This run uses the IHP SG13G2 PDK with a modified .lib file. The gates' delay, capacitance and power values were changed, so the results differ from those of the original IHP SG13G2. The other PDK files (.lef, .gds, wire RC) are unchanged.

===== src/rtl/mul_share_ctrl.sv =====
// mul_share_ctrl: round-robin sequencer for the shared 32x32 signed multiplier.
// Two requesters submit operand pairs. One winner at a time is granted. Its
// operands are registered onto the multiplier inputs. After MUL_LAT edges the
// 64-bit product is latched into HI/LO, and the winner gets a one-cycle done.
//
// Ports:
//   clk, reset            clock, asynchronous active-high reset
//   req0/req1             requests, held with operands stable until ack
//   mplr0/1, mcnd0/1      operand pairs from requester 0 / 1
//   ack0/ack1             one-cycle grant pulse (operands captured)
//   done0/done1           one-cycle pulse, HI/LO hold that requester's product
//   busy                  high whenever the controller is not idle
//   mul_mplr, mul_mcnd    registered operands to the multiplier
//   mul_y                 64-bit product from the multiplier
//   hi, lo                product bits [63:32] / [31:0]
//   hi_lo_we              HI/LO write strobe, coincident with done0/done1
module mul_share_ctrl #(
    parameter int unsigned MUL_LAT = 1  // legal range 1..15
) (
    input  logic        clk,
    input  logic        reset,
    input  logic        req0,
    input  logic        req1,
    input  logic [31:0] mplr0,
    input  logic [31:0] mplr1,
    input  logic [31:0] mcnd0,
    input  logic [31:0] mcnd1,
    output logic        ack0,
    output logic        ack1,
    output logic        done0,
    output logic        done1,
    output logic        busy,
    output logic [31:0] mul_mplr,
    output logic [31:0] mul_mcnd,
    input  logic [63:0] mul_y,
    output logic [31:0] hi,
    output logic [31:0] lo,
    output logic        hi_lo_we
);

    localparam int unsigned DATA_W = 32;
    localparam int unsigned PROD_W = 64;
    localparam int unsigned CNT_W  = 4;

    typedef enum logic [1:0] {
        IDLE = 2'd0,
        WAIT = 2'd1,
        DONE = 2'd2
    } state_t;

    state_t              state_q, state_d;
    logic                prio_q, prio_d;      // port that wins a tie
    logic                win_q, win_d;        // port currently being served
    logic [CNT_W-1:0]    cnt_q, cnt_d;
    logic                ack0_q, ack0_d;
    logic                ack1_q, ack1_d;
    logic                done0_q, done0_d;
    logic                done1_q, done1_d;
    logic                we_q, we_d;
    logic                busy_q, busy_d;
    logic [DATA_W-1:0]   mplr_q, mplr_d;
    logic [DATA_W-1:0]   mcnd_q, mcnd_d;
    logic [DATA_W-1:0]   hi_q, hi_d;
    logic [DATA_W-1:0]   lo_q, lo_d;

    logic                arb_prio;
    logic                pick1;
    logic                any_req;
    logic                grant;

    // Arbitration. The edge leaving DONE arbitrates as if idle, using the
    // already-toggled pointer, so back-to-back products sustain one per
    // MUL_LAT+2 cycles.
    always_comb begin
        arb_prio = (state_q == DONE) ? ~win_q : prio_q;
        any_req  = req0 | req1;
        pick1    = req1 & (~req0 | arb_prio);
        grant    = any_req & ((state_q == IDLE) | (state_q == DONE));
    end

    // Next-state and registered-output logic.
    always_comb begin
        state_d = state_q;
        prio_d  = prio_q;
        win_d   = win_q;
        cnt_d   = cnt_q;
        ack0_d  = 1'b0;
        ack1_d  = 1'b0;
        done0_d = 1'b0;
        done1_d = 1'b0;
        we_d    = 1'b0;
        mplr_d  = mplr_q;
        mcnd_d  = mcnd_q;
        hi_d    = hi_q;
        lo_d    = lo_q;

        case (state_q)
            IDLE: begin
                state_d = IDLE;
            end
            WAIT: begin
                if (cnt_q != '0) begin
                    cnt_d = cnt_q - CNT_W'(1);
                end else begin
                    hi_d    = mul_y[PROD_W-1:DATA_W];
                    lo_d    = mul_y[DATA_W-1:0];
                    we_d    = 1'b1;
                    done0_d = ~win_q;
                    done1_d = win_q;
                    state_d = DONE;
                end
            end
            DONE: begin
                prio_d  = ~win_q;
                state_d = IDLE;
            end
            default: begin
                state_d = IDLE;
            end
        endcase

        if (grant) begin
            win_d   = pick1;
            mplr_d  = pick1 ? mplr1 : mplr0;
            mcnd_d  = pick1 ? mcnd1 : mcnd0;
            ack0_d  = ~pick1;
            ack1_d  = pick1;
            cnt_d   = CNT_W'(MUL_LAT);
            state_d = WAIT;
        end

        busy_d = (state_d != IDLE);
    end

    // State and output registers; reset aborts any operation in flight.
    always_ff @(posedge clk or posedge reset) begin
        if (reset) begin
            state_q <= IDLE;
            prio_q  <= 1'b0;
            win_q   <= 1'b0;
            cnt_q   <= '0;
            ack0_q  <= 1'b0;
            ack1_q  <= 1'b0;
            done0_q <= 1'b0;
            done1_q <= 1'b0;
            we_q    <= 1'b0;
            busy_q  <= 1'b0;
            mplr_q  <= '0;
            mcnd_q  <= '0;
            hi_q    <= '0;
            lo_q    <= '0;
        end else begin
            state_q <= state_d;
            prio_q  <= prio_d;
            win_q   <= win_d;
            cnt_q   <= cnt_d;
            ack0_q  <= ack0_d;
            ack1_q  <= ack1_d;
            done0_q <= done0_d;
            done1_q <= done1_d;
            we_q    <= we_d;
            busy_q  <= busy_d;
            mplr_q  <= mplr_d;
            mcnd_q  <= mcnd_d;
            hi_q    <= hi_d;
            lo_q    <= lo_d;
        end
    end

    assign ack0     = ack0_q;
    assign ack1     = ack1_q;
    assign done0    = done0_q;
    assign done1    = done1_q;
    assign busy     = busy_q;
    assign hi_lo_we = we_q;
    assign mul_mplr = mplr_q;
    assign mul_mcnd = mcnd_q;
    assign hi       = hi_q;
    assign lo       = lo_q;

endmodule


===== config.mk =====
export PLATFORM = ihp-sg13g2
export DESIGN_NAME = mul_share_ctrl
export DESIGN_NICKNAME = d
export VERILOG_FILES = /design/src/rtl/mul_share_ctrl.sv
export SDC_FILE = /design/constraint.sdc
export NUM_CORES = 1
export LEC_CHECK = 0
export CAP_MARGIN = 20
export CORE_MARGIN = 30
export CORE_UTILIZATION = 50
export CTS_CLUSTER_DIAMETER = 100
export CTS_CLUSTER_SIZE = 5
export DETAILED_ROUTE_END_ITERATION = 10
export DONT_BUFFER_PORTS = 1
export LIB_FILES = /design/modified/sg13g2_stdcell_typ_1p20V_25C.lib
export PLACE_DENSITY = 0.68
export SLEW_MARGIN = 10
export SYNTH_ARGS = -nofsm -noshare
export SYNTH_HDL_FRONTEND = slang
export SYNTH_SLANG_ARGS = --single-unit

===== constraint.sdc =====
create_clock -name clk -period 10.5 [get_ports clk]
set_clock_uncertainty 0.05 [all_clocks]
set_input_delay 2.1 -clock clk [delete_from_list [all_inputs] [get_ports clk]]
set_output_delay 2.1 -clock clk [all_outputs]
set_load 0.02 [all_outputs]

===== ihp-sg13g2_excerpts/config.mk =====
# Excerpt of ihp-sg13g2/config.mk
# A value set with ?= is a default, which the design's own settings replace.
export DONT_USE_CELLS += \
sg13g2_lgcp_1 \
sg13g2_sighold \
sg13g2_slgcp_1 \
sg13g2_dfrbp_2
export MIN_ROUTING_LAYER    ?= Metal2
export MAX_ROUTING_LAYER    ?= Metal5

===== ihp-sg13g2_excerpts/tech.lef =====
# Excerpt of ihp-sg13g2/lef/sg13g2_tech.lef
LAYER Metal1
  TYPE ROUTING ;
  DIRECTION HORIZONTAL ;
  PITCH 0.42 ;
  WIDTH 0.16 ;
END Metal1
LAYER Metal2
  TYPE ROUTING ;
  DIRECTION VERTICAL ;
  PITCH 0.48 ;
  WIDTH 0.20 ;
END Metal2
LAYER Metal3
  TYPE ROUTING ;
  DIRECTION HORIZONTAL ;
  PITCH 0.42 ;
  WIDTH 0.20 ;
END Metal3
LAYER Metal4
  TYPE ROUTING ;
  DIRECTION VERTICAL ;
  PITCH 0.48 ;
  WIDTH 0.20 ;
END Metal4
LAYER Metal5
  TYPE ROUTING ;
  DIRECTION HORIZONTAL ;
  PITCH 0.42 ;
  WIDTH 0.20 ;
END Metal5
# Excerpt of ihp-sg13g2/lef/sg13g2_stdcell.lef
SITE CoreSite
  CLASS CORE ;
  SIZE 0.48 BY 3.78 ;
END CoreSite

===== ihp-sg13g2_excerpts/setRC.tcl =====
# Excerpt of ihp-sg13g2/setRC.tcl
# kohm/um and pF/um, for estimates until the routed wires are extracted.
set_layer_rc -layer Metal2 -resistance 2.53519E-03 -capacitance 1.69121E-04
set_layer_rc -layer Metal3 -resistance 1.54329E-03 -capacitance 1.82832E-04
set_layer_rc -layer Metal4 -resistance 6.31424E-04 -capacitance 1.66454E-04
set_layer_rc -layer Metal5 -resistance 6.84051E-04 -capacitance 8.57431E-05
set_wire_rc -signal -resistance 2.07259E-03 -capacitance 1.73072E-04
set_wire_rc -clock -resistance 2.48603E-03 -capacitance 1.44812E-04

===== ihp-sg13g2_excerpts/modified/cells.lib =====
/* modified .lib: these are not the original PDK's values */
/* An excerpt, not the whole library; the values are the modified ones that the flow read. It holds,
   for a selection of cell families, the type with the most instances after synthesis (run 1). Some
   cells of the worst setup path after synthesis (run 1) are included. Some of that path's arcs have
   their delay table, with only the index points near the path's slews and loads. Where several
   tables fit an arc's edges, the slowest sets its delay; tables that set no delay on this path are
   left out. The other tables are samples, cut to their first index points. Other cells, attributes
   and tables are omitted. */
/* /design/modified/sg13g2_stdcell_typ_1p20V_25C.lib (modified) */
library (sg13g2_stdcell_typ_1p20V_25C) {
  delay_model : table_lookup;
  capacitive_load_unit (1,pf);
  leakage_power_unit : "1pW";
  time_unit : "1ns";
  voltage_unit : "1V";
  nom_voltage : 1.2;
  power_lut_template (POWER_7x7ds1) {
    variable_1 : input_transition_time;
    variable_2 : total_output_net_capacitance;
  }
  lu_table_template (TIMING_DELAY_7x7ds1) {
    variable_1 : input_net_transition;
    variable_2 : total_output_net_capacitance;
  }
  power_lut_template (passive_POWER_7x1ds1) {
    variable_1 : input_transition_time;
  }
  cell (sg13g2_a21o_1) {
    area : 12.7008;
    cell_leakage_power : 175.709;
    pin (X) {
      direction : "output";
      function : "((A1*A2)+B1)";
    }
    pin (A1) {
      direction : "input";
      capacitance : 0.00271758;
    }
    pin (A2) {
      direction : "input";
      capacitance : 0.00280734;
    }
    pin (B1) {
      direction : "input";
      capacitance : 0.00263163;
    }
  }
  cell (sg13g2_a21oi_1) {
    area : 9.072;
    pin (Y) {
      direction : "output";
      function : "!((A1*A2)+B1)";
      timing () {
        related_pin : "B1";
        timing_sense : negative_unate;
        timing_type : combinational;
        when : "(A1 * !A2)";
        cell_rise (TIMING_DELAY_7x7ds1) {
          index_1 ("0.0186, 0.0966, 0.174");
          index_2 ("0.001, 0.0234, 0.039");
          values ( \
            "0.0650501, 0.261487, 0.394636", \
            "0.105067, 0.313285, 0.446799", \
            "0.129452, 0.362683, 0.497589" \
          );
        }
      }
    }
    pin (A1) {
      direction : "input";
      capacitance : 0.00301392;
    }
    pin (A2) {
      direction : "input";
      capacitance : 0.00304949;
    }
    pin (B1) {
      direction : "input";
      capacitance : 0.00287829;
    }
  }
  cell (sg13g2_and2_1) {
    area : 9.072;
    cell_leakage_power : 104.584;
    pin (X) {
      direction : "output";
      function : "(A*B)";
      timing () {
        related_pin : "A";
        timing_sense : positive_unate;
        timing_type : combinational;
        cell_rise (TIMING_DELAY_7x7ds1) {
          index_1 ("0.0186, 0.0966");
          index_2 ("0.001, 0.0234, 0.039");
          values ( \
            "0.0596677, 0.121574, 0.160907", \
            "0.0886385, 0.151421, 0.190685" \
          );
        }
      }
    }
    pin (A) {
      direction : "input";
      capacitance : 0.00350873;
    }
    pin (B) {
      direction : "input";
      capacitance : 0.00349985;
    }
  }
  cell (sg13g2_buf_1) {
    area : 7.2576;
    cell_leakage_power : 77.2219;
    pin (X) {
      direction : "output";
      function : "A";
    }
    pin (A) {
      direction : "input";
      capacitance : 0.00305558;
    }
  }
  cell (sg13g2_buf_2) {
    area : 9.072;
    pin (X) {
      direction : "output";
      function : "A";
      timing () {
        related_pin : "A";
        timing_sense : positive_unate;
        timing_type : combinational;
        cell_fall (TIMING_DELAY_7x7ds1) {
          index_1 ("0.0186, 0.0966");
          index_2 ("0.001, 0.0468, 0.078");
          values ( \
            "0.0818039, 0.164241, 0.211326", \
            "0.13042, 0.2146, 0.261798" \
          );
        }
      }
    }
    pin (A) {
      direction : "input";
      capacitance : 0.003536;
    }
  }
  cell (sg13g2_dfrbpq_1) {
    area : 48.9888;
    cell_leakage_power : 372.677;
    pin (Q) {
      direction : "output";
      function : "IQ";
      timing () {
        related_pin : "CLK";
        timing_sense : non_unate;
        timing_type : rising_edge;
        cell_rise (TIMING_DELAY_7x7ds1) {
          index_1 ("0.0186, 0.0966, 0.174");
          index_2 ("0.001, 0.0234");
          values ( \
            "0.165691, 0.234849", \
            "0.205516, 0.275284", \
            "0.232725, 0.302365" \
          );
        }
      }
    }
    pin (CLK) {
      direction : "input";
      capacitance : 0.00365598;
      internal_power () {
        rise_power (passive_POWER_7x1ds1) {
          index_1 ("0.0186, 0.0966");
          values ( \
            "0.0100526, 0.00970106" \
          );
        }
      }
    }
    pin (D) {
      direction : "input";
      capacitance : 0.0018739;
    }
    pin (RESET_B) {
      direction : "input";
      capacitance : 0.00671439;
    }
    ff (IQ,IQN) {
      clear : "RESET_B'";
      clocked_on : "CLK";
      next_state : "D";
    }
  }
  cell (sg13g2_inv_1) {
    area : 5.4432;
    cell_leakage_power : 34.6518;
    pin (Y) {
      direction : "output";
      function : "!(A)";
      timing () {
        related_pin : "A";
        timing_sense : negative_unate;
        timing_type : combinational;
        cell_rise (TIMING_DELAY_7x7ds1) {
          index_1 ("0.0186, 0.0966");
          index_2 ("0.001, 0.0234");
          values ( \
            "0.0234438, 0.0967825", \
            "0.0454101, 0.145212" \
          );
        }
      }
    }
    pin (A) {
      direction : "input";
      capacitance : 0.00395708;
    }
  }
  cell (sg13g2_mux2_1) {
    area : 18.144;
    cell_leakage_power : 229.095;
    pin (X) {
      direction : "output";
      function : "(!S*A0)+(S*A1)";
      timing () {
        related_pin : "A0";
        timing_sense : positive_unate;
        timing_type : combinational;
        cell_rise (TIMING_DELAY_7x7ds1) {
          index_1 ("0.0186, 0.0966, 0.174");
          index_2 ("0.001, 0.0234, 0.039");
          values ( \
            "0.104979, 0.198819, 0.257803", \
            "0.152169, 0.246451, 0.305563", \
            "0.184282, 0.27975, 0.339052" \
          );
        }
      }
      internal_power () {
        related_pin : "S";
        rise_power (POWER_7x7ds1) {
          index_1 ("0.0186, 0.0966, 0.174");
          index_2 ("0.001, 0.0234");
          values ( \
            "0.00798756, 0.00832249", \
            "0.00790718, 0.00822512", \
            "0.00787972, 0.00813536" \
          );
        }
      }
    }
    pin (A0) {
      direction : "input";
      capacitance : 0.0035313;
    }
    pin (A1) {
      direction : "input";
      capacitance : 0.00366345;
    }
    pin (S) {
      direction : "input";
      capacitance : 0.00641389;
    }
  }
  cell (sg13g2_nand2_1) {
    area : 7.2576;
    cell_leakage_power : 64.184;
    pin (Y) {
      direction : "output";
      function : "!(A*B)";
      timing () {
        related_pin : "A";
        timing_sense : negative_unate;
        timing_type : combinational;
        cell_rise (TIMING_DELAY_7x7ds1) {
          index_1 ("0.0186, 0.0966");
          index_2 ("0.001, 0.0234, 0.039");
          values ( \
            "0.0313508, 0.119867, 0.179532", \
            "0.0603137, 0.178728, 0.240522" \
          );
        }
      }
    }
    pin (A) {
      direction : "input";
      capacitance : 0.00282821;
    }
    pin (B) {
      direction : "input";
      capacitance : 0.00291856;
    }
  }
  cell (sg13g2_nor2_1) {
    area : 7.2576;
    pin (Y) {
      direction : "output";
      function : "!(A+B)";
      timing () {
        related_pin : "A";
        timing_sense : negative_unate;
        timing_type : combinational;
        cell_fall (TIMING_DELAY_7x7ds1) {
          index_1 ("0.0186, 0.0966, 0.174");
          index_2 ("0.001, 0.0234");
          values ( \
            "0.0246441, 0.0751263", \
            "0.050408, 0.120782", \
            "0.0651826, 0.155472" \
          );
        }
      }
    }
    pin (A) {
      direction : "input";
      capacitance : 0.003588;
    }
    pin (B) {
      direction : "input";
      capacitance : 0.00344449;
    }
  }
  cell (sg13g2_nor2b_1) {
    area : 9.072;
    cell_leakage_power : 82.0625;
    pin (Y) {
      direction : "output";
      function : "!(A+!B_N)";
    }
    pin (A) {
      direction : "input";
      capacitance : 0.00344971;
    }
    pin (B_N) {
      direction : "input";
      capacitance : 0.0026738;
    }
  }
  cell (sg13g2_o21ai_1) {
    area : 9.072;
    cell_leakage_power : 88.648;
    pin (Y) {
      direction : "output";
      function : "!((A1+A2)*B1)";
      timing () {
        related_pin : "A1";
        timing_sense : negative_unate;
        timing_type : combinational;
        cell_rise (TIMING_DELAY_7x7ds1) {
          index_1 ("0.0186, 0.0966, 0.174");
          index_2 ("0.001, 0.0234");
          values ( \
            "0.0581521, 0.194555", \
            "0.082953, 0.222748", \
            "0.0990791, 0.246876" \
          );
        }
      }
      internal_power () {
        related_pin : "B1";
        rise_power (POWER_7x7ds1) {
          index_1 ("0.0186, 0.0966");
          index_2 ("0.001, 0.0234, 0.039");
          values ( \
            "0.00115651, 0.00150723, 0.00150202", \
            "0.00105178, 0.00134604, 0.00137266" \
          );
        }
      }
    }
    pin (A1) {
      direction : "input";
      capacitance : 0.00468645;
    }
    pin (A2) {
      direction : "input";
      capacitance : 0.00464343;
    }
    pin (B1) {
      direction : "input";
      capacitance : 0.00446139;
    }
  }
  cell (sg13g2_or2_1) {
    area : 9.072;
    cell_leakage_power : 60.8944;
    pin (X) {
      direction : "output";
      function : "(A+B)";
      timing () {
        related_pin : "B";
        timing_sense : positive_unate;
        timing_type : combinational;
        cell_fall (TIMING_DELAY_7x7ds1) {
          index_1 ("0.0186, 0.0966");
          index_2 ("0.001, 0.0234");
          values ( \
            "0.10408, 0.182462", \
            "0.142752, 0.222181" \
          );
        }
      }
    }
    pin (A) {
      direction : "input";
      capacitance : 0.00271563;
    }
    pin (B) {
      direction : "input";
      capacitance : 0.00252683;
    }
  }
}

The following results are with the modified .lib, not the original.
Word level (Yosys, flattened, before mapping)
Index checks and enable logic that the tools add are counted.

storage, ports and cells
  input port bits = 196
  output and inout port bits = 134
  logic and storage cells = 50
  flip-flop bits (word level) = 142

cells by class
  reduce and logical (&&, ||, !) cells = 7
  eq/ne operators = 2
  mux-type cells = 17
  add/sub/neg operators = 1
  bitwise operators = 9

operator list
  kind                   number
  $mux W32               2
  $mux W4                3
  $mux W1                9
  $mux W2                3
  $reduce_bool A2 Y1     3
  $not A1 Y1             4
  $reduce_and A2 Y1      2
  $reduce_bool A4 Y1     1
  $sub A4 B1 Y4 const B  1
  $or A1 B1 Y1           3
  $and A1 B1 Y1          2
  $eq A2 B1 Y1 const B   1
  $eq A2 B2 Y1 const B   1
  $logic_not A2 Y1       1

Logic depth before layout (Yosys ltp)
Gate-level depths: netlist (run 1).

  depth in word-level cells = 6
  gate-level depth with buffers = 8
  gate-level depth less buffers = 4

Worst setup path before layout (run 1)
Ideal clock, no wire load.

  kind = input port to flip-flop
  start = input port req1
  end = register mplr_q[18] (netlist: mul_mplr[18])
  cell stages on the path = 8
  path buffers = 4
  library setup time = 0.147 ns
  data required time = 10.303 ns
  arrival = 3.018 ns
  setup slack = 7.285 ns
  cell sequence = buf_2 nor2_1 buf_2 or2_1 buf_2 buf_2 a21oi_1 a22oi_1

between the ends
  longest elaborated chain between the ends = 2
  elaborated cells on any way between the ends = 4

RTL lines
  element                                        line     text
  start: declaration                             23       input logic req1,
  $and A1 B1 Y1 or $or A1 B1 Y1 (tied branches)  77, 76
  $mux W32 or $and A1 B1 Y1 (tied branches)      124, 78
  end signal: assignment                         163      mplr_q <= mplr_d;
  end: declaration                               61       logic [DATA_W-1:0] mplr_q, mplr_d;

Parallel ways exist; a longest one is shown, timed or not.
A chain may end at the register's enable or synchronous reset.

Cells and area after synthesis (run 1), for the excerpt's cell types
cells by type
  cell                           number  total area (µm²)
  dfrbpq_1                       141     6907.4
  o21ai_1                        119     1079.6
  mux2_1                         65      1179.4
  nand2_1                        56      406.4
  a21o_1                         52      660.4
  buf_1                          20      145.2
  buf_2                          19      172.4
  and2_1                         16      145.2
  inv_1                          16      87.1
  a21oi_1                        15      136.1
  nor2b_1                        4       36.3
  or2_1                          4       36.3
  nor2_1                         4       29.0
  types not in the excerpt (13)  35      591.0
  total                          566     11611.7

Slew, load and delay along the worst setup path after synthesis (run 1)
Ideal clock, no wire load.

start of the path
  kind = input port to flip-flop
  input arrival = 2.1000 ns

arcs
  cell     arc      transitions   input transition (ns)  load capacitance (pF)  cell delay (ns)
  buf_2    A -> X   rise -> rise  0.0000                 0.0268                 0.1159
  nor2_1   A -> Y   rise -> fall  0.0866                 0.0035                 0.0546
  buf_2    A -> X   fall -> fall  0.0344                 0.0219                 0.1295
  or2_1    B -> X   fall -> fall  0.0622                 0.0035                 0.1344
  buf_2    A -> X   fall -> fall  0.0365                 0.0188                 0.1252
  buf_2    A -> X   fall -> fall  0.0563                 0.0281                 0.1546
  a21oi_1  B1 -> Y  fall -> rise  0.0746                 0.0031                 0.1128
  a22oi_1  B2 -> Y  rise -> fall  0.0907                 0.0019                 0.0916

at the end point
  arrival = 3.0185 ns
  data required time = 10.3035 ns
  setup slack = 7.2850 ns

The following results are with the modified .lib, not the original.
==> flow_metrics.tcl, run 1 <==
set metrics [dict create \
    drv_fanout 1 \
    fin_tns_setup_ns 0 \
    cts_inserted_buffers 49 \
    cts_hold_buf 0 \
    cts_resized 0 \
    cp-end-kind "async pin" \
    min_path_type "register to register" \
    cts_root_buf "buf_8" \
    setup_viol 0 \
    rsz0062_at_grt "no" \
    io_pins 330 \
    wl_um 31500 \
    vias 4665 \
    syn_to_final_growth_pct 13.0 \
    clock-sinks 141 \
    vias_per_cell 7.11 \
    fmax_mhz 266 \
    worst_ep_arrival_time_ns 4.05 \
    cts_tree "done" \
    antenna_found_initial 0 \
    worstSetupStartpointType "primary input" \
    grt_use_total 0.0900 \
    clock_latency_ns 0.59 \
    grt_pass1_wl_um 43000 \
    ys_ff_latch 141 \
    synth_area_leaders "dfrbpq_1, mux2_1, o21ai_1" \
    yosysTopAreaCellShare 0.595 \
    power_density_nw_per_um2 188 \
    synth_nets 762 \
    drt-initial-drc-count 312 \
    syn_inst 566 \
    status "finished with violations" \
    core_region_area_um2 22900 \
    synth_cell_types 26 \
    hold_violations 0 \
    routabilityCongestion 0.635 \
    cts_setup_buffers 0 \
    port_buffers 0 \
    ys_seq_area_frac 0.595 \
    dr.pass1.iters 4 \
    path_max_fanout 8 \
    htree_levels 5 \
    num-nets-final 841 \
    synth_flop_cell "dfrbpq_1" \
    syn_area_per_cell_um2 20.5 \
    grt_pass1_vias 4805 \
    fp.dieW_um 212 \
    drc_errors 0 \
    netlist_area_um2 11600 \
    metal4_length_um 835 \
    ant_nets 0 \
    start_util 0.506 \
    r2r_slack_ns 7.36 \
    yosysWarnings 1 \
    drv_slew 0 \
    total_power_mw 2.47 \
    dp_cells 594 \
    min_period_over_period 0.358 \
    n_antenna_cell 0 \
    wl_metal2_um 15900 \
    tightest_slew_ns 0.586 \
    max-cap-violations 0 \
    dr_wl_metal3_um 14700 \
    cp.required_ns 10.80 \
    dp_hpwl_um 26200 \
    p_leak_nw 657 \
    drive_gt1_frac 0.0793 \
    tap_cells 0 \
    final_cell_mix "dfrbpq_1, o21ai_1, buf_1, mux2_1, nand2_1" \
    grt_max_degree 18 \
    wl_per_cell_um 48.0 \
    dieArea_um2 45100 \
    clk_pin_slew_worst_paths_ns 0.04 \
    yosysTopAreaCell "dfrbpq_1" \
    layout_commonest_cell "dfrbpq_1" \
    slew_headroom 0.766 \
    final.min_clock_period_ns 3.76 \
    ir_drop_v 0.00278 \
    critical_path_class "primary input to async pin" \
    gr-total-overflow 0 \
    die_h_um 212 \
    violations "max-fanout violations" \
    rows 40 \
    clock_path_buffers 3 \
    fin_cells 656 \
]
## kinds of logic (layout without fill, tap and decap cells)
group | count (synthesis) | in the layout | synth area share
AOI/OAI and AO/OA | 199 | 199 | 0.174
buffers and inverters | 64 | 154 | 0.0609
DFF | 141 | 141 | 0.595
muxes | 66 | 66 | 0.103
and+or+nand+nor | 96 | 96 | 0.0672
## stage by stage
stage | setup WS [ns] | instance area, um2 | utilization | hold WS [ns]
final | 6.74 | 13100 | 0.572 | 0.268
after CTS | 6.72 | 13100 | 0.572 | 0.267
after global placement | 6.22 | 11500 | 0.503 | 0.238
after global routing | 6.60 | 13100 | 0.572 | 0.273
after detailed placement | 6.10 | 11500 | 0.503 | 0.256
after floorplan | 4.50 | 11600 | - | 0.229
## worst max-delay path: stages
cell and delay [ns]:
inv_1 0.13, buf_1 0.27, buf_1 0.33, buf_1 0.39
buf_1 0.39, buf_1 0.43
## metal layers
layer   up-vias  global-route usage  part of all wire
Metal5        -                   0                 0
Metal4        0             0.00146             0.027
Metal3      124               0.147              0.47
Metal2     2283               0.219              0.51
Metal1     2258                   -                 -
## final cells by class
type	instances	area (um2)
clock buffers	49	1500
clock inverters	13	70.8
fillers	1151	9820
inverters	16	87.1
multi-input cells	361	4000
flip-flops and latches	141	6910
repair buffers	76	552
## report_power, final
part           total, mW  internal (mW)  switching, mW
clock network      0.764          0.524          0.240
registers           1.29          0.987          0.299
logic              0.421          0.187          0.234
## worst paths after layout
path,from,to,cells past startpoint
max in group clk,req0,mul_mcnd[12]$_DFFE_PP0P_,8
min in group asynchronous,reset,hi[2]$_DFFE_PP0P_,1
max reg2reg,state_q[1]$_DFF_PP0_,lo[20]$_DFFE_PP0P_,8
min reg2reg,cnt_q[3]$_DFFE_PP0P_,cnt_q[3]$_DFFE_PP0P_,1
min,cnt_q[3]$_DFFE_PP0P_,cnt_q[3]$_DFFE_PP0P_,1
max,reset,mul_mplr[1]$_DFFE_PP0P_,6
## registers in the layout (all words and copies together), names as in the netlist
name      cells
ack0          1
ack1          1
busy          1
cnt_q         4
done0         1
done1         1
hi           32
lo           32
mul_mcnd     32
mul_mplr     32
prio_q        1
state_q       2
win_q         1
## cells in the mapped netlist, types with 3 or more instances
| cell type | count |
|---|---|
| and2_1 | 16 |
| o21ai_1 | 119 |
| buf_16 | 5 |
| buf_2 | 19 |
| dfrbpq_1 | 141 |
| a22oi_1 | 13 |
| nor2_1 | 4 |
| a21o_1 | 52 |
| a21oi_1 | 15 |
| buf_1 | 20 |
| nor2b_1 | 4 |
| mux2_1 | 65 |
| nand2_1 | 56 |
| nand3_1 | 3 |
| inv_1 | 16 |
| or2_1 | 4 |
(Power assumes the default switching activity.)
==> inputs of run 2 (changes only) <==
PLACE_DENSITY = 0.71   (was 0.68)
clock period = 3.2 ns   (was 10.5 ns; I/O delays follow)
The following results are with the modified .lib, not the original.
==> run 2 against run 1 <==
Final area grew 0.64%. The flow still finishes with violations (max-fanout violations). Routed wire length rose by 1.6%. Final cell count is 1.1% higher. Sequential power grew to 3.3 times the previous value.
==> flow_metrics.tcl, run 2 (synthesis results as in run 1) <==
set metrics [dict create \
    status "finished with violations" \
    violations "max-fanout violations" \
    tap_cells 0 \
    grt_use_total 0.0923 \
    antenna_found_initial 0 \
    total_power_mw 8.13 \
    cp-end-kind "register" \
    drc_errors 0 \
    io_pins 330 \
    rows 40 \
    grt_pass1_vias 4865 \
    max-cap-violations 0 \
    worstSetupStartpointType "register" \
    fin_tns_setup_ns 0 \
    cts_root_buf "buf_8" \
    fmax_mhz 462 \
    grt_max_degree 18 \
    clock_path_buffers 3 \
    gr-total-overflow 0 \
    rr_startpoint "state_q[1]$_DFF_PP0_" \
    num-nets-final 848 \
    clock-sinks 141 \
    final.min_clock_period_ns 2.16 \
    use_metal4 0.00292 \
    cp-startpoint "state_q[1]$_DFF_PP0_" \
    drive_gt1_frac 0.0935 \
    vias 4714 \
    worst_ep_arrival_time_ns 2.56 \
    crit_chain "nand2b_2, or3_1, nor2_2, buf_2, buf_1, mux2_1" \
    rsz0062_at_grt "no" \
    die_h_um 212 \
    grt_pass1_wl_um 44200 \
    cts_hold_buf 0 \
    start_util 0.506 \
    fp.dieW_um 212 \
    layout_commonest_cell "dfrbpq_1" \
    multi_input_area_um2 4000 \
    dr_wl_metal3_um 14000 \
    cts_resized 0 \
    syn_to_final_growth_pct 13.7 \
    clk_pin_slew_worst_paths_ns 0.04 \
    clock_latency_ns 0.59 \
    globalRoutemetal3Util 0.142 \
    hold_violations 0 \
    cts_tree "done" \
    routabilityCongestion 0.630 \
    dp_hpwl_um 26600 \
    drt-initial-drc-count 479 \
    n_antenna_cell 0 \
    core_region_area_um2 22900 \
    tightest_slew_ns 0.647 \
    ir_drop_v 0.00429 \
    slew_headroom 0.742 \
    grt_util_metal2 0.234 \
    htree_levels 5 \
    path_max_fanout 8 \
    dr.pass1.iters 4 \
    nFillCells 1170 \
    vias_per_cell 7.11 \
    ant_nets 0 \
    cp.required_ns 3.60 \
    port_buffers 0 \
    drv_slew 0 \
    wl_metal2_um 17200 \
    wl_per_cell_um 48.2 \
    p_leak_nw 648 \
    crit_slowest_cell "buf_2" \
    setup_viol 0 \
    min_from "mplr0[29]" \
    dieArea_um2 45100 \
    final_cell_mix "dfrbpq_1, o21ai_1, buf_1, mux2_1, nand2_1" \
    critical_path.top_delay_family "simple AND/OR/NAND/NOR gates" \
    min_period_over_period 0.676 \
    critical_path_class "register to register" \
    cts_inserted_buffers 49 \
    worst-path-buf-inv 2 \
    seqCellArea_um2 6910 \
    cpPeakStageDelay_ns 0.31 \
    cts_setup_buffers 0 \
    wl_um 32000 \
    metal4_length_um 797 \
    grt.busiest_layer "Metal2" \
    power_density_nw_per_um2 616 \
    min_path_type "primary input to register" \
    utilization 0.576 \
    drv_fanout 1 \
]
-- run 2: cell types whose count changed in the layout (fill, tap and decap cells not counted) --
| cell | delta |
|---|---|
| buf_2 | +8 |
| buf_1 | -2 |
| buf_8 | +1 |
| inv_1 | -1 |
| inv_2 | +1 |
-- run 2: worst paths after layout --
check | to | slack (ns) | cells after the start
max | lo[18]$_DFFE_PP0P_ | 1.04 | 6
min in group asynchronous | lo[29]$_DFFE_PP0P_ | 0.28 | 1
min reg2reg | cnt_q[3]$_DFFE_PP0P_ | 0.26 | 1
max reg2reg | lo[18]$_DFFE_PP0P_ | 1.04 | 6
max in group asynchronous | mul_mplr[18]$_DFFE_PP0P_ | 1.84 | 4
min | mul_mplr[29]$_DFFE_PP0P_ | 0.14 | 2
-- run 2: cell type report --
class,instances,area share
Sequential cell,141,0.523
Multi-Input combinational cell,361,0.303
Clock buffer,49,0.114
Inverter,16,0.00673
Clock inverter,13,0.00536
Timing Repair Buffer,83,0.0480
-- run 2: routing by layer --
metal   vias up  part of all wire
Metal1     2266                 -
Metal2     2314              0.54
Metal3      132              0.44
Metal4        2             0.025
Metal5        -           0.00041
-- run 2: power breakdown --
part | total (mW) | internal [mW] | switching [mW]
Combinational | 1.40 | 0.637 | 0.768
Clock | 2.49 | 1.72 | 0.772
Sequential | 4.23 | 3.24 | 0.991
-- run 2: worst reg2reg max path: stages (launching register included) --
cell and delay (ns):
dfrbpq_1 0.28, nand2b_2 0.26, or3_1 0.29, nor2_2 0.27
buf_2 0.31, buf_1 0.29, mux2_1 0.29
-- run 2: stage by stage --
stage          instances  area, um2  setup WS (ns)  hold WS, ns
2_1_floorplan        566      11600          0.446        0.229
3_3_place_gp         601      11600          0.913        0.240
3_5_place_dp         601      11600          0.830        0.244
4_1_cts              663      13200          0.999       0.0748
5_1_grt              663      13200          0.874       0.0664
6_report             663      13200           1.04        0.138
==> inputs of run 3 (changes only) <==
ABC_AREA = 1   (was not set)
clock period = 1.8 ns   (was 3.2 ns; I/O delays follow)
The following results are with the modified .lib, not the original.
==> run 3 against run 2 <==
The run ends with negative hold slack, max-fanout violations unresolved. Register-to-register slack got worse by 1.0 ns. Sequential share of layout area fell by 12 points. Hold slack got worse by 0.14 ns. Core utilization rose by 16 points. Synthesized cell count rose by 19%. Combinational power rose by 140%. Sequential power rose by 80%. Power rose by 91%. Setup slack got worse by 1.0 ns. Non-clock buffer count rose by 198. Critical path type unchanged. Critical endpoint is now mul_mcnd[7]$_DFFE_PP0P_. Highest routed layer unchanged.
==> flow_metrics.tcl, run 3 <==
set metrics [dict create \
    r2r_slack_ns 0.03 \
    synth_cell_types 19 \
    clock_path_buffers 3 \
    start_util 0.511 \
    syn_area_per_cell_um2 17.7 \
    worst-path-buf-inv 5 \
    crit_slowest_cell "buf_1" \
    vias 6378 \
    synth_nets 868 \
    critical_path_class "register to register" \
    cts_inserted_buffers 49 \
    fin_hold_ws_ns -0.00647 \
    dp_hpwl_um 26100 \
    netlist_area_um2 11900 \
    synth_flop_cell "dfrbpq_1" \
    cts_root_buf "buf_8" \
    grt_max_degree 17 \
    yosysTopAreaCellShare 0.581 \
    cts_setup_buffers 0 \
    yosysTopAreaCell "dfrbpq_1" \
    tap_cells 0 \
    reg2reg_to "mul_mcnd[7]$_DFFE_PP0P_" \
    drive_gt1_frac 0.0962 \
    rows 40 \
    grt_pass1_wl_um 54400 \
    io_pins 330 \
    min_path_type "primary input to register" \
    wl_um 40800 \
    dr_wl_metal3_um 18400 \
    routabilityCongestion 0.633 \
    clk_pin_slew_worst_paths_ns 0.04 \
    drv_fanout 1 \
    tightest_slew_ns 0.359 \
    gr-total-overflow 0 \
    fmax_mhz 566 \
    final_cell_mix "dlygate4sd3_1, nand2_1, dfrbpq_1, inv_1, nor2b_1" \
    cp.required_ns 2.20 \
    metal4_length_um 3190 \
    antenna_found_initial 0 \
    slew_headroom 0.857 \
    clock_latency_ns 0.59 \
    setup_viol 0 \
    max-cap-violations 0 \
    hold_violations 2 \
    power_density_nw_per_um2 913 \
    drc_errors 0 \
    status "finished with violations" \
    critical_path.top_delay_family "buffers and inverters" \
    port_buffers 0 \
    yosysWarnings 1 \
    clock-sinks 141 \
    synth_common_cells "nand2_1, dfrbpq_1, inv_1" \
    ys_ff_latch 141 \
    syn_inst 672 \
    worstSetupStartpointType "register" \
    cp-startpoint "state_q[0]$_DFF_PP0_" \
    grt_pass1_vias 6038 \
    worst_ep_arrival_time_ns 2.17 \
    worstHoldPathCells 4 \
    syn_to_final_growth_pct 43.1 \
    nFillCells 847 \
    wl_per_cell_um 41.8 \
    grt_use_total 0.111 \
    crit_cells 9 \
    dieArea_um2 45900 \
    cpPeakStageDelay_ns 0.31 \
    drv_slew 0 \
    total_power_mw 15.5 \
    fp.dieW_um 214 \
    num-nets-final 1162 \
    path_max_fanout 8 \
    dr.pass1.iters 5 \
    htree_levels 5 \
    cts_tree "done" \
    vias_per_cell 6.53 \
    ir_drop_v 0.0124 \
    n_antenna_cell 0 \
    ant_nets 0 \
    top_layer "Metal5" \
    final.min_clock_period_ns 1.77 \
    yosysMostFrequentCell "nand2_1" \
    layout_commonest_cell "dlygate4sd3_1" \
    violations "negative hold slack, max-fanout violations" \
    synth_area_leaders "dfrbpq_1, nand2_1, mux2_1" \
    rr_startpoint "state_q[0]$_DFF_PP0_" \
    p_leak_nw 499 \
    crit_chain "inv_1, o21ai_1, buf_8, buf_8, buf_1, buf_1, nand2_1, nor2b_1, nand2_1" \
    r2r_cells 9 \
    critPathCapture "mul_mcnd[7]$_DFFE_PP0P_" \
    min_period_over_period 0.981 \
    ys_seq_area_frac 0.581 \
    core_region_area_um2 23200 \
    die_h_um 214 \
    drt-initial-drc-count 515 \
    wl_metal2_um 19300 \
    cp-end-kind "register" \
]
run 3: cell count changes in the layout (fill, tap and decap cells not counted), moves of 14 or more:
cell	delta
nand2_1	+115
dlygate4sd3_1	+188
buf_1	-18
inv_1	+60
a21o_1	-52
o21ai_1	-102
nor3_1	+50
nor4_1	+14
nor2_1	+15
nor2b_1	+61
run 3: logic make-up after synthesis:
kind of cell,count (synthesis),share of synthesized area
compound gates,20,0.0153
mux,64,0.0978
flops,141,0.581
buf+inv,114,0.0758
simple gates,333,0.230
run 3: layout make-up:
cell class                      instances  area [um2]  area share
Timing Repair Buffer                  281        4020       0.236
Clock buffer                           49        1500      0.0885
Multi-Input combinational cell        417        4080       0.240
Sequential cell                       141        6910       0.406
Clock inverter                         13        70.8     0.00416
Inverter                               76         419      0.0247
run 3: worst min-delay path, cell delays in order:
cell	delay, ns
inv_1	0.03
nor3_1	0.04
nor2_1	0.09
o21ai_1	0.06
run 3: how the worst min path moves through the flow:
| stage | from | to | slack (ns) |
|---|---|---|---|
| floorplan | win_q$_DFFE_PP0P_ | done0$_DFF_PP0_ | 0.25 |
| global placement | cnt_q[3]$_DFFE_PP0P_ | cnt_q[2]$_DFFE_PP0P_ | 0.28 |
| detailed placement | win_q$_DFFE_PP0P_ | done1$_DFF_PP0_ | 0.29 |
| CTS | mplr1[2] | mul_mplr[2]$_DFFE_PP0P_ | -0.06 |
| global route | mcnd1[9] | mul_mcnd[9]$_DFFE_PP0P_ | 0.01 |
| finish | mplr1[30] | mul_mplr[30]$_DFFE_PP0P_ | -0.006 |
run 3: what timing repair did:
action	CTS	global route
hold buffers	159	29
setup endpoints to repair	0	11
hold endpoints to repair	128	29
resized for setup	0	3
run 3: layer usage:
layer   track usage  up-vias
Metal1            -     2834
Metal2        0.267     3139
Metal3        0.179      399
Metal4      0.00768        6
Metal5            0        -
run 3: where the power goes:
group / internal (mW) / total [mW] / switching, mW
Clock: 3.06 / 4.54 / 1.48
Combinational: 1.66 / 3.35 / 1.69
Sequential: 5.79 / 7.62 / 1.83
run 3: through the flow:
step            util  setup slack [ns]  setup TNS, ns  cells  cell area, um2
2_1_floorplan      -             0.226              0    672           11900
3_3_place_gp   0.531             0.220              0    727           12300
3_5_place_dp   0.532            0.0629              0    728           12300
4_1_cts        0.711            0.0764              0    949           16500
5_1_grt        0.732           -0.0735         -0.331    977           17000
6_report       0.732            0.0334              0    977           17000
